===== src/rtl/rom_arbiter.sv =====
// Two-port arbiter sharing one combinational ROM: IDLE grants a requester, READ drives the ROM.
// Define ROM_ARB_RR_EN for round-robin arbitration; the default build uses fixed priority (port 0 wins).
module rom_arbiter #(
  parameter int A_BITS  = 8,
  parameter int D_WIDTH = 8
) (
  input  logic               clk,
  input  logic               rst_n,
  input  logic               req0,
  input  logic [A_BITS-1:0]  addr0,
  output logic               gnt0,
  output logic               rvalid0,
  output logic [D_WIDTH-1:0] rdata0,
  input  logic               req1,
  input  logic [A_BITS-1:0]  addr1,
  output logic               gnt1,
  output logic               rvalid1,
  output logic [D_WIDTH-1:0] rdata1,
  output logic [A_BITS-1:0]  rom_a,
  input  logic [D_WIDTH-1:0] rom_d,
  output logic               rom_en,
  output logic               rom_ce,
  output logic               busy
);

  typedef enum logic {IDLE, READ} state_t;

  state_t               state_q, state_d;
  logic                 win_q, win_d;
  logic [A_BITS-1:0]    rom_a_q, rom_a_d;
  logic                 rom_en_q, rom_en_d;
  logic                 gnt0_q, gnt0_d, gnt1_q, gnt1_d;
  logic                 rvalid0_q, rvalid0_d, rvalid1_q, rvalid1_d;
  logic [D_WIDTH-1:0]   rdata0_q, rdata0_d, rdata1_q, rdata1_d;
  logic                 pick1;

`ifdef ROM_ARB_RR_EN
  // prio_q names the port that wins the next contention; it moves only on a grant
  logic prio_q, prio_d;
  assign pick1 = req1 && (!req0 || prio_q);
`else
  assign pick1 = req1 && !req0;
`endif

  always_comb begin
    state_d   = state_q;
    win_d     = win_q;
    rom_a_d   = rom_a_q;
    rom_en_d  = rom_en_q;
    gnt0_d    = 1'b0;
    gnt1_d    = 1'b0;
    rvalid0_d = 1'b0;
    rvalid1_d = 1'b0;
    rdata0_d  = rdata0_q;
    rdata1_d  = rdata1_q;
`ifdef ROM_ARB_RR_EN
    prio_d    = prio_q;
`endif
    case (state_q)
      IDLE: begin
        rom_en_d = 1'b0;
        rom_a_d  = '0;
        if (req0 || req1) begin
          state_d  = READ;
          win_d    = pick1;
          rom_a_d  = pick1 ? addr1 : addr0;
          rom_en_d = 1'b1;
          gnt0_d   = !pick1;
          gnt1_d   = pick1;
`ifdef ROM_ARB_RR_EN
          prio_d   = !pick1;
`endif
        end
      end
      READ: begin
        state_d  = IDLE;
        rom_en_d = 1'b0;
        rom_a_d  = '0;
        if (win_q) begin
          rdata1_d  = rom_d;
          rvalid1_d = 1'b1;
        end else begin
          rdata0_d  = rom_d;
          rvalid0_d = 1'b1;
        end
      end
      default: state_d = IDLE;
    endcase
  end

  always_ff @(posedge clk or negedge rst_n) begin
    if (!rst_n) begin
      state_q   <= IDLE;
      win_q     <= 1'b0;
      rom_a_q   <= '0;
      rom_en_q  <= 1'b0;
      gnt0_q    <= 1'b0;
      gnt1_q    <= 1'b0;
      rvalid0_q <= 1'b0;
      rvalid1_q <= 1'b0;
      rdata0_q  <= '0;
      rdata1_q  <= '0;
`ifdef ROM_ARB_RR_EN
      prio_q    <= 1'b0;
`endif
    end else begin
      state_q   <= state_d;
      win_q     <= win_d;
      rom_a_q   <= rom_a_d;
      rom_en_q  <= rom_en_d;
      gnt0_q    <= gnt0_d;
      gnt1_q    <= gnt1_d;
      rvalid0_q <= rvalid0_d;
      rvalid1_q <= rvalid1_d;
      rdata0_q  <= rdata0_d;
      rdata1_q  <= rdata1_d;
`ifdef ROM_ARB_RR_EN
      prio_q    <= prio_d;
`endif
    end
  end

  assign gnt0    = gnt0_q;
  assign gnt1    = gnt1_q;
  assign rvalid0 = rvalid0_q;
  assign rvalid1 = rvalid1_q;
  assign rdata0  = rdata0_q;
  assign rdata1  = rdata1_q;
  assign rom_a   = rom_a_q;
  assign rom_en  = rom_en_q;
  assign rom_ce  = rom_en_q;
  assign busy    = (state_q == READ);

endmodule


===== config.mk =====
export PLATFORM = ihp-sg13g2
export DESIGN_NAME = rom_arbiter
export DESIGN_NICKNAME = d
export VERILOG_FILES = /design/src/rtl/rom_arbiter.sv
export SDC_FILE = /design/constraint.sdc
export NUM_CORES = 1
export LEC_CHECK = 0
export BUFFER_PORTS_ARGS = -buffer_cell sg13g2_buf_2
export CORE_UTILIZATION = 47
export CTS_CLUSTER_SIZE = 7
export DETAILED_ROUTE_END_ITERATION = 8
export GPL_TIMING_DRIVEN = 0
export PLACE_DENSITY_LB_ADDON = 0.12
export SLEW_MARGIN = 20
export SYNTH_ARGS = -nofsm -noshare
export SYNTH_HDL_FRONTEND = slang
export SYNTH_SLANG_ARGS = --single-unit

===== constraint.sdc =====
create_clock -name clk -period 0.9 [get_ports clk]
set_clock_uncertainty 0.05 [all_clocks]
set_input_delay 0.045 -clock clk [delete_from_list [all_inputs] [get_ports clk]]
set_output_delay 0.045 -clock clk [all_outputs]
set_load 0.02 [all_outputs]

# Word level (Yosys, flattened, before mapping)
# Index checks and enable logic that the tools add are counted.
dict set report op_classes {
  reduce_logical 7
  n_mux 13
  n_bitwise 2
}
# op count
set ops {}
lappend ops {{two-way mux 8 bit} 2}
lappend ops {{one-hot mux 8 bit (2 select lines)} 1}
lappend ops {{two-way mux 1 bit} 9}
lappend ops {{AND reduction 2 bit} 3}
lappend ops {{zero test 1 bit} 2}
lappend ops {{inverter 1 bit} 2}
lappend ops {{one-hot mux 1 bit (2 select lines)} 1}
lappend ops {{logical AND 1 bit} 1}
lappend ops {{logical OR 1 bit} 1}
dict set report totals {
  wordCells 31
  out_inout_bits 31
  reg_bits 30
  in_bits 28
}

# Depth between registers and ports, before layout
# Gate-level depths: netlist of run 1.
dict set report logic_depth {
  ltp_word 5
  depth_mapped 4
  depth_no_buf 2
}

# Worst setup path after synthesis of run 1
# OpenSTA, ideal clock, no wires.
dict set report synth_timing {
  kind {register to register}
  start {register rom_ce (netlist name)}
  end {register rdata0_q[0], in the netlist rdata0[0]}
  arrival_time_ns 0.652
  path_stages_with_launch 4
  setup_time_ns 0.122
  slack_ns 0.075
  t_required_ns 0.728
  period_less_slack_ns 0.825
  path_cell_list {dfrbpq_1 nor2b_2 buf_8 mux2_1}
}
# element line_no
set synth_rtl {}
lappend synth_rtl {{end signal, assigned} 115} ;# rdata0_q <= rdata0_d;
lappend synth_rtl {{end, declared} 34} ;# logic [D_WIDTH-1:0] rdata0_q, rdata0_d, rdata1_q, rdata1_d;

# Final worst setup path of run 1
dict set report layout_timing {
  start {input port req1}
  end {register rom_a_q[5], in the netlist rom_a[5]}
}
dict set report layout_between {
  elab_chain_cells 4
  elab_cells_between_ends 5
  classes_between {mux: 3; reduce/logical: 2}
}
# element line_no
set layout_lines {}
lappend layout_lines {{start, declared} 14} ;# input logic req1,
lappend layout_lines {{logical AND 1 bit} 42} ;# assign pick1 = req1 && !req0;
lappend layout_lines {{two-way mux 8 bit} 66} ;# rom_a_d = pick1 ? addr1 : addr0;
lappend layout_lines {{two-way mux 8 bit *} 63} ;# if (req0 || req1) begin
lappend layout_lines {{one-hot mux 8 bit (2 select lines) *} 59} ;# case (state_q)
lappend layout_lines {{net rom_a_d[5]} 30} ;# logic [A_BITS-1:0] rom_a_q, rom_a_d;
lappend layout_lines {{end signal, assigned} 109} ;# rom_a_q <= rom_a_d;
lappend layout_lines {{end, declared} 30}
# Mark *: on every way through the listed nets, which the timed path passes. The rest lies on a longest branch.
# A chain may end at the register's enable or synchronous reset.

==> results of run 1 <==
-- power by group --
part	internal, mW	switching, mW
logic	0.450	0.398
registers	2.19	0.0890
clock network	0.202	0.276
-- cell usage in the layout (no fill, tap or decap) --
| cell | n |
|---|---|
| sg13g2_dfrbpq_2 | 1 |
| sg13g2_buf_2 | 69 |
| sg13g2_buf_8 | 3 |
| sg13g2_a21oi_1 | 9 |
| sg13g2_nor2b_1 | 1 |
| sg13g2_nand2b_1 | 1 |
| sg13g2_inv_1 | 4 |
| sg13g2_mux2_1 | 16 |
| sg13g2_nand3b_1 | 8 |
| sg13g2_dfrbpq_1 | 29 |
| sg13g2_nand2_2 | 1 |
| sg13g2_dlygate4sd3_1 | 26 |
| sg13g2_nor2b_2 | 1 |
| sg13g2_nor2_1 | 3 |
| sg13g2_buf_1 | 12 |
| sg13g2_nand2_1 | 8 |
| sg13g2_buf_4 | 1 |
-- logic make-up (layout without fill, tap and decap cells) --
| logic type | Yosys count | in the layout |
|---|---|---|
| flops | 30 | 30 |
| simple gates | 23 | 23 |
| mux | 16 | 16 |
| compound gates | 9 | 9 |
| buf+inv | 9 | 115 |
-- sequential cells by signal, indices dropped and copies added, names as in the netlist --
name and cells:
gnt1 1, rom_a 8, rvalid1 1, rom_ce 1, gnt0 1, rvalid0 1
win_q 1, rdata0 8, rdata1 8
-- critical path: cells and delay by family --
| kind | cells | cell delay, ns |
|---|---|---|
| buffers and inverters | 3 | 0.61 |
| AND/OR/NAND/NOR | 1 | 0.12 |
| AO/OA/AOI/OAI | 1 | 0.10 |
-- what timing repair did --
item                       CTS  global route
gates resized for setup      3             3
hold endpoints to repair    24             0
hold buffers                26             0
setup buffers                2             0
setup endpoints to repair   15            11
pin swaps                    0             0
-- final cells by class --
type,count,area [sq um]
Timing Repair Buffer,95,1047
Sequential cell,30,1471
Multi-Input combinational cell,48,595.1
Buffer,7,94.35
Inverter,2,10.89
Clock buffer,9,81.65
Fill cell,167,1038
Clock inverter,2,10.89
-- worst paths after layout --
path / startpoint / end / slack [ns] / depth (start not counted)
max: req1 / rom_a[5] / 0.04 / 5
min: rst_n / rdata1[5] / 0.06 / 2
max reg2reg: rom_ce / rdata0[1] / 0.08 / 4
min reg2reg: rdata0[2] / rdata0[2] / 0.27 / 1
max in group asynchronous: rst_n / rdata0[2] / 0.18 / 4
min in group clk: req0 / gnt0 / 0.12 / 3
-- metrics by stage --
stage / power (mW) / instances / hold WS [ns] / setup TNS, ns
after CTS: 3.613 / 193 / 0.06489 / 0
after floorplan: 2.704 / 87 / 0.09201 / 0
final: 3.601 / 193 / 0.05928 / 0
after global routing: 3.753 / 193 / 0.04830 / 0
after global placement: 3.033 / 143 / 0.1721 / 0
after detailed placement: 3.065 / 154 / 0.1682 / -1.884
-- per-layer routing --
layer	part of all wire, %	up-vias
Metal5	0	-
Metal2	58	434
Metal1	-	529
Metal3	38	22
Metal4	3.3	0
==> run summary, run 1 <==
The global-route wire length before repair came out at 7.668 mm. Summing the sequential cell areas from Yosys gives 67.73% of the chip area. Summed over its instances, the top area cell type makes up a little under 70% of the synthesized netlist area. The initial detailed-routing violation count is between 50 and 60. The synthesized area per cell came out at 24.94 sq um. The measured slew at the worst slew-check pin is 0.2237 ns. The reported leakage power came out at 96.94 nW. The number of failing hold endpoints at the final stage is 0. The synthesized area is 0.002170 sq mm.

The setup slack of the critical path after layout came out at 0.04472 ns. The number of buffers between clock root and the deepest sink is 2. For this design the ratio of total power to cell area is 1088 mW/mm^2. The final antenna-violating net count came out at 0. The die covers 0.01060 sq mm.

The flow ran to the end, and the final reports show no timing, DRC or antenna violations. Global routing used 19.48% of the available Metal2 tracks. The height of the die came out at around 100 um. From synthesis to final layout, the design area changed by 52.59%.

The portion of netlist area occupied by mux cells is 13.38%. Static timing analysis puts the maximum clock frequency at between 1000 and 1500 MHz. The yosys synthesis warning count came out at 1.

The routed length per placed instance is 25.59 um. The initial antenna violation count is 0. The number of detailed-routing iterations run before antenna repair is 4.

For this block, the routed nets add up to 4.939 mm of wire. The number of I/O pins came out at roughly 60. The number of different library cells used by synthesis comes to 15.

In the routed layout, each cell is associated on average with a via count of 5.104. The number of max-slew violations in the final report came to 0. When the netlist entered floorplanning its net count stood at between 100 and 150.

The busiest layer in global routing is Metal2. The vias after detailed routing came out at 985. The path category of the worst min-delay check is in -> async. The CTS H-tree depth came out at 3. Global routing consumed, over all layers together, 6.824% of the routing resources. The maximum fanout encountered on the critical timing path is 8. STA classifies the critical path endpoint as a flop.

In this run the cell area measured after placement is 0.002758 sq mm. Setup repair after global routing left no endpoint under its margin. The TritonCTS buffer count came out at 9. The shortest period the worst path allows is 0.8553 ns. The final standard cell area without fillers is about 0.0033 sq mm.

Once layout is complete, the utilization of the core stands at 76.14%. Entering global routing, the biggest net connects 9 pins. The total number of clock tree sinks came out at 30. Counting instances in the post-synthesis netlist gives the leading cell types as sg13g2_dfrbpq_1 (30), sg13g2_mux2_1 (16), sg13g2_a21oi_1 (9). In this run the core area contains 17 standard-cell rows. The placeable core region came out at 0.004349 sq mm. The Metal3 capacity usage during global routing is 8.868%. The number of buffer cells added on primary ports is 56.

The tree is rooted in a sg13g2_buf_2. The share of the synthesized netlist area taken by xor and xnor gates came out at 0%. The library cell occupying the most area in the post-synthesis netlist is sg13g2_dfrbpq_1.

The compound-cell area share of the yosys netlist is 3.763%. The post-route Metal2 wirelength came out at 2.888 mm. Summed over all nets, the half-perimeter wirelength after detailed placement is 3.499 mm. In the synthesized netlist, the number of instances is 87.

The overflow left after global routing came out at 0. The final layout net count came out at 221. Among all cell types in the netlist, the one instantiated most often is sg13g2_dfrbpq_1. Wire segments on Metal3 add up to ~1.9 mm in the final route. In the final layout, the share of cells above drive strength 1 is 39.38%. The max-capacitance violation count is 0. The number of max-fanout violations in the final report came out at 0.

The dominant combinational cell family by area after synthesis is multiplexers. The starting utilization of the core area came out at between 40% and 50%. The inserted tap cell count came out at 0. The setup slack after placement is -0.1881 ns. The final routed DRC violation total came out at 0. Headroom to the max-slew limit came out at 91.08%. The routed wire length on Metal4 came out at 162 um. Walking the worst path, the cells encountered are dlygate4sd3_1, buf_2, buf_1, nand3b_1, a21oi_1. The final critical path takes up 95.03% of the cycle. The worst setup path is launched from an input pin. The most instantiated flip-flop cell in the synthesis netlist is sg13g2_dfrbpq_1. The x dimension of the die came out at roughly 100 um.

The critical path is of the in -> reg type. Data on the critical path is required at its endpoint by 0.94 ns. The endpoint arrival time on the critical path came out at around 0.9 ns. The number of diodes added for antenna fixing is 0. The CTS clock-pin slew for the worst setup and hold paths is 0.05 ns.

Yosys attributes the largest share of cell area to sg13g2_dfrbpq_1 (68%), sg13g2_mux2_1 (13%), sg13g2_nand3b_1 (4.7%), sg13g2_a21oi_1 (3.8%), sg13g2_nand2_1 (2.7%). Setup violations remaining at the end of the flow were counted as 0. The largest single stage delay on the critical path is 0.36 ns. The simple-gate area share of the yosys netlist came out at around 10%. The register bit total from synthesis came out at 30.

The clock insertion delay at the later pin of the skew report came out at around 0.22 ns. The final estimated routing congestion in global placement came out at roughly 0.54. The TritonCTS clock tree is built. Global routing consumed, on the Metal4 layer, 0.4593% of the routing resources.

The via count of the first global-routing pass is 1060. The critical-path cell with the highest stage delay is sg13g2_dlygate4sd3_1. The largest voltage drop on the vdd net came out at 0.006199 V.
Power figures use the tool's default switching activity.
==> run 2, diff against run 1 <==
PLACE_DENSITY = 0.91   (was not set)
PLACE_DENSITY_LB_ADDON = not set   (was 0.12)
==> run 2 against run 1 <==
Effect of this change: total power rose by 0.48%; utilization rose by 0.29 points; register-to-register slack got worse by 0.03 ns; worst setup slack improved by 0.0055 ns; sequential cell count stayed put; die area did not move; fmax is 0.65% higher; clock power rose by 1%; global-route usage rose by 0.53 points; combinational power grew 0.6%; cell count up 1.0%; critical path type is now reg -> reg; largest power group unchanged.
==> run summary, run 2 (same netlist as run 1, synthesis figures left out) <==
The run finished with clean final reports. The final estimated routing congestion in global placement was 0.5792 (+7.5%). The sum of routed wire length over all layers was 5.257 mm (+6.4%). The initial antenna violation count came to 0 (unchanged). The worst-case headroom to the max-slew limit came out at 90.98% (-0.096 points).

The path category of the worst min-delay check is in -> async. The cell family contributing the most delay on the critical path is flip-flops. The number of failing hold endpoints at the final stage is 0 (unchanged).

The CTS H-tree depth was 3 (unchanged). The via-per-instance ratio came out at 5.333 (+4.5%). The via count of the first global-routing pass is 1096 (+3.4%).

The TritonCTS buffer count came to 9 (unchanged). The number of detailed-routing iterations run before antenna repair is 4 (unchanged). The height of the die is 103.0 um (unchanged). The endpoint arrival time on the critical path was 0.91 ns (about the same). The final worst-path cycle share is 94.42% (-0.61 points). The reported leakage power was 96.30 nW (-0.65%). The maximum fanout encountered on the critical timing path is 8 (unchanged). Clock tree synthesis selected as its root buffer the cell sg13g2_buf_2. The largest net degree at the start of global routing came to 9 (unchanged). The vias after detailed routing came out at 1040 (+5.6%).

The measured slew at the worst slew-check pin is 0.2261 ns (+0.002397 ns). The inserted tap cell count is 0 (unchanged). In the layout the commonest cells are sg13g2_buf_2 (68), sg13g2_dfrbpq_1 (29), sg13g2_dlygate4sd3_1 (26), sg13g2_mux2_1 (16), sg13g2_buf_1 (15). The initial detailed-routing violation count is 108 (+83%).

The number of buffers between clock root and the deepest sink is 2 (unchanged). The sum of net half-perimeters after detailed placement is 3.653 mm (+4.4%). The x dimension of the die came out at 103.0 um (unchanged). The fmax came out at 1177 MHz (+0.65%). The sequential cell area in the final layout was 0.001471 sq mm (unchanged). The die footprint is 0.01060 sq mm (unchanged). The number of buffer cells added on primary ports is 56 (unchanged). The starting utilization of the core area came out at 49.90% (unchanged). The slowest stage of the critical path is the sg13g2_dfrbpq_1 cell. STA classifies the critical path startpoint as a flop. The library cell used most frequently in the layout, excluding fill and tap cells, is sg13g2_buf_2.

The shortest period the worst path allows came out at 0.8498 ns (-0.005493 ns). The setup slack of the critical path after layout came out at 0.05021 ns (+0.005493 ns). The final layout net count is 223 (+0.90%). The final routed DRC violation total came to 0 (unchanged). The final-report setup violation count is 0 (unchanged).

The global-route total usage across every layer came out at 7.355% (+0.53 points). The delay contributed by the slowest stage of the critical path is 0.21 ns (-0.15 ns). The ratio of cells with drive above 1 in the final layout is 38.46% (-0.92 points). The largest voltage drop on the vdd net is 0.005256 V (-15%).

The placeable core region is 0.004349 sq mm (unchanged). The total power is 3.619 mW (+0.48%). The CTS clock-pin slew for the worst setup and hold paths is 0.05 ns (about the same). The routed length per placed instance came out at 26.96 um (+5.3%).

The setup slack after placement came out at -0.1747 ns (+0.01335 ns). The clock insertion delay at the later pin of the skew report is 0.22 ns (about the same). The number of rows created at floorplan came out at 17 (unchanged). The number of fill cells is 169 (+1.2%). The overflow left after global routing came out at 0 (unchanged).

The worst setup path is of the reg -> reg kind. The power density over cell area is 1089 mW/mm^2 (about the same). The global-route wire length before repair came to 8.215 mm (+7.1%). The worst setup path is captured at a flop. The total number of clock tree sinks came out at 30 (unchanged). The number of max-fanout violations in the final report is 0 (unchanged).

The sum of buffers and inverters on the critical path was 1 (-2). The max-capacitance violation count is 0 (unchanged). The number of max-slew violations in the final report is 0 (unchanged).

Traced cell by cell, the critical path runs through nand2_2, buf_1, mux2_1. The path depth of the worst reg2reg path was 3 (-1). The number of I/O pins came out at 59 (unchanged). Setup repair after global routing left no endpoint under its margin. TritonCTS built the clock tree. The number of diodes added for antenna fixing came out at 0 (unchanged). The critical path data required time came out at 0.96 ns (+0.02 ns).

The area of combinational cells with multiple inputs came to 595.1 sq um (unchanged). The total stage count of the critical path is 3 (-2). The final antenna-violating net count is 0 (unchanged). The area growth from synthesis to final layout came out at 53.18%.
==> run 2: changes by cell type in the layout (fill, tap and decap cells not counted) <==
cell          previous run  this run
sg13g2_buf_1            12        15
sg13g2_buf_2            69        68
==> run 2: layout make-up <==
type | count | area share (%)
Clock inverter | 2 | 0.3275
Buffer | 7 | 2.838
Clock buffer | 9 | 2.456
Timing Repair Buffer | 97 | 31.88
Sequential cell | 30 | 44.27
Multi-Input combinational cell | 48 | 17.90
Inverter | 2 | 0.3275
==> run 2: report_power, final <==
| part | switching (mW) | total, mW | internal [mW] |
|---|---|---|---|
| Clock | 0.281 | 0.483 | 0.202 |
| Sequential | 0.0955 | 2.28 | 2.19 |
| Combinational | 0.402 | 0.854 | 0.452 |
==> run 2: repair_timing <==
action                                  in CTS  in global routing
endpoints found under the hold margin       24                  0
resized for setup                            3                  2
endpoints found under the setup margin       8                 12
setup buffers                                0                  4
hold buffers                                26                  0
==> run 2: path summary, 6_finish.rpt <==
path                       startpoint   endpoint  slack (ns)
setup reg to reg                win_q  rdata1[7]        0.05
hold reg to reg             rdata0[2]  rdata0[2]        0.27
min in group clk                 req0       gnt0        0.12
setup / recovery                win_q  rdata1[7]        0.05
max in group asynchronous       rst_n  rdata1[7]        0.42
hold / removal                  rst_n   rom_a[7]        0.08
==> run 2: per-stage QoR <==
step           hold WS [ns]  cells  util, %  TNS [ns]  area, sq um
2_1_floorplan       0.09201     87        -         0         2170
3_5_place_dp         0.1716    154    63.41    -1.347         2758
5_1_grt             0.08054    195    76.43         0         3324
3_3_place_gp         0.1684    143    61.58         0         2678
4_1_cts             0.07680    191    75.51         0         3284
6_report            0.08351    195    76.43         0         3324
==> run 2: routing by layer <==
| metal | track usage [%] | share of wire (%) | vias to the layer above | wire, um |
|---|---|---|---|---|
| Metal4 | 0.4134 | 4.6 | 0 | 243 |
| Metal1 | - | - | 535 | - |
| Metal5 | 0 | 0 | - | 0 |
| Metal3 | 10.85 | 45 | 37 | 2387 |
| Metal2 | 19.34 | 50 | 468 | 2626 |
==> run 3, diff against run 2 <==
PLACE_DENSITY = 0.8   (was 0.91)
==> run 3 against run 2 <==
Effect of this change: critical path depth up 1; sequential power is essentially flat; via count increased by 0.38%; sequential cell count stayed put; cell count unchanged; global-route usage is 0.11 points lower; hold slack better by 0.0018 ns; utilization up 0.38 points; worst setup slack is essentially flat; first-iteration DRC count fell by 45%; fmax hardly changed; critical path type unchanged; highest routed layer unchanged.
==> run summary, run 3 (same netlist as run 1, synthesis figures left out) <==
The run finished with clean final reports. The sum of routed wire length over all layers came to 5.180 mm (-1.5%). The final-report setup violation count is 0 (unchanged). The instance area at placement is 0.002758 sq mm (unchanged).

The overflow left after global routing is 0 (unchanged). The type of origin of the critical path is a flop. The routed length per placed instance came out at 26.56 um (-1.5%).

The via count of the first global-routing pass came to 1091 (-0.46%). The power density over cell area came out at 1086 mW/mm^2 (-0.21%). The category of the critical setup timing path is reg -> reg. The path depth of the worst reg2reg path is 4 (+1).

The number of failing hold endpoints at the final stage is 0 (unchanged). The number of diodes added for antenna fixing came to 0 (unchanged). The cell count after placement is 154 (unchanged). The most common cell after layout, fill and taps aside is sg13g2_buf_2. The final estimated routing congestion in global placement is 0.5814 (+0.38%). The number of buffer cells added on primary ports was 56 (unchanged). The clock insertion delay at the later pin of the skew report came to 0.22 ns (about the same). The total number of clock tree sinks came to 30 (unchanged).

The delay contributed by the slowest stage of the critical path came out at 0.20 ns (about the same). The critical path data required time is 0.95 ns (about the same). The critical path goes through nor2b_2, buf_8, buf_4, mux2_1. The number of rows created at floorplan came to 17 (unchanged). The initial detailed-routing violation count is 59 (-45%).

The inserted tap cell count came out at 0 (unchanged). The CTS H-tree depth came out at 3 (unchanged). The area growth from synthesis to final layout came out at 53.93%. The global-route wire length before repair came out at 7.984 mm (-2.8%).

The worst setup path is captured at a flop. The number of non-filler instances in the completed layout is 195 (unchanged). The final worst-path cycle share is 94.46% (about the same). The placeable core region was 0.004349 sq mm (unchanged).

The ratio of cells with drive above 1 in the final layout is 38.97% (+0.51 points). The shortest period the worst path allows is 0.8501 ns (+0.0003552 ns). The fmax was 1176 MHz (about the same). The initial antenna violation count is 0 (unchanged). The largest voltage drop on the vdd net is 0.009669 V (+84%).

The number of I/O pins is 59 (unchanged). Setup repair after global routing left no endpoint under its margin. The reported leakage power is 95.61 nW (-0.72%). The measured slew at the worst slew-check pin is 0.2412 ns (+0.01511 ns). The final routed DRC violation total is 0 (unchanged). The die footprint came out at 0.01060 sq mm (unchanged).

The final layout net count came out at 223 (unchanged). The endpoint arrival time on the critical path is 0.90 ns (about the same). The clock tree root buffer cell is sg13g2_buf_2.

The largest net degree at the start of global routing is 9 (unchanged). The worst-case headroom to the max-slew limit came out at 90.38% (-0.60 points). The final hold slack is 0.08535 ns (+0.001840 ns). The largest individual stage delay along the critical path comes from the cell sg13g2_dfrbpq_2. The library cells used most frequently in the layout, excluding fill and tap cells, are sg13g2_buf_2 (68), sg13g2_dfrbpq_1 (29), sg13g2_dlygate4sd3_1 (27), sg13g2_mux2_1 (16), sg13g2_buf_1 (13).

The final standard cell area without fillers came out at 0.003340 sq mm (+0.49%). The max-capacitance violation count is 0 (unchanged). The global-route total usage across every layer came out at 7.247% (-0.11 points). The number of max-fanout violations in the final report came out at 0 (unchanged).

The CTS clock-pin slew for the worst setup and hold paths came out at 0.05 ns (about the same). The sum of net half-perimeters after detailed placement is 3.664 mm (+0.29%). The via-per-instance ratio is 5.354 (+0.38%). The vias after detailed routing is 1044 (+0.38%).

The maximum fanout encountered on the critical timing path is 8 (unchanged). The number of max-slew violations in the final report was 0 (unchanged). The height of the die came out at 103.0 um (unchanged). TritonCTS built the clock tree. The x dimension of the die came out at 103.0 um (unchanged). The starting utilization of the core area came out at 49.90% (unchanged). The final antenna-violating net count came out at 0 (unchanged). The TritonCTS buffer count is 9 (unchanged). The number of buffers between clock root and the deepest sink came out at 2 (unchanged). The worst hold path belongs to the class in -> async. The number of detailed-routing iterations run before antenna repair was 4 (unchanged).
==> run 3: cell types whose count changed in the layout (fill, tap and decap cells not counted), sizes merged <==
cell         change
dlygate4sd3      +1
buf              -1
==> run 3: cell type report <==
| type | instances | area [sq um] |
|---|---|---|
| fillers | 170 | 1009 |
| inverters | 2 | 10.89 |
| multi-input cells | 48 | 595.1 |
| clock inverters | 2 | 10.89 |
| plain buffers | 7 | 94.35 |
| flip-flops and latches | 30 | 1471 |
| clock buffers | 9 | 81.65 |
| repair buffers | 97 | 1076 |
==> run 3: repair_timing <==
| action | 4_1_cts | 5_1_grt |
|---|---|---|
| hold buffers | 26 | 1 |
| setup endpoints to repair | 11 | 14 |
| setup buffers | 0 | 3 |
| endpoints found under the hold margin | 24 | 1 |
| resized for setup | 3 | 1 |
==> run 3: worst paths after layout <==
check                      slack (ns)         to  startpoint
max                              0.05  rdata0[2]      rom_ce
min                              0.09    rvalid0       rst_n
max reg2reg                      0.05  rdata0[2]      rom_ce
min reg2reg                      0.27  rdata1[7]   rdata1[7]
max in group asynchronous        0.15  rdata0[4]       rst_n
min in group clk                 0.12       gnt0        req0
==> run 3: stage by stage <==
step / power, mW / utilization (%) / TNS (ns) / worst slack [ns]
after floorplan: 2.704 / - / 0 / 0.07547
after global placement: 3.032 / 61.58 / 0 / 0.09857
after detailed placement: 3.073 / 63.41 / -1.539 / -0.1505
after CTS: 3.633 / 75.51 / 0 / 0.009638
after global routing: 3.779 / 76.80 / 0 / 0.02229
final: 3.629 / 76.80 / 0 / 0.04985
==> run 3: routing by layer <==
metal	wire, um	part of all wire, %	vias to the layer above	track usage, %
Metal5	0	0	-	0
Metal4	130	2.5	0	0.1378
Metal3	2257	44	27	10.74
Metal2	2791	54	485	19.25
Metal1	-	-	532	-
==> run 3: power by group <==
part	internal [mW]	switching, mW
clock	0.202	0.283
sequential	2.19	0.0952
combinational	0.455	0.407
total	2.84	0.786
==> run 3: worst max-delay path: cells and delay by family, from the launching register on <==
family / cells / cell delay, ns
buffers and inverters: 2 / 0.19
AND/OR/NAND/NOR: 1 / 0.12
flip-flops: 1 / 0.20
multiplexers: 1 / 0.17
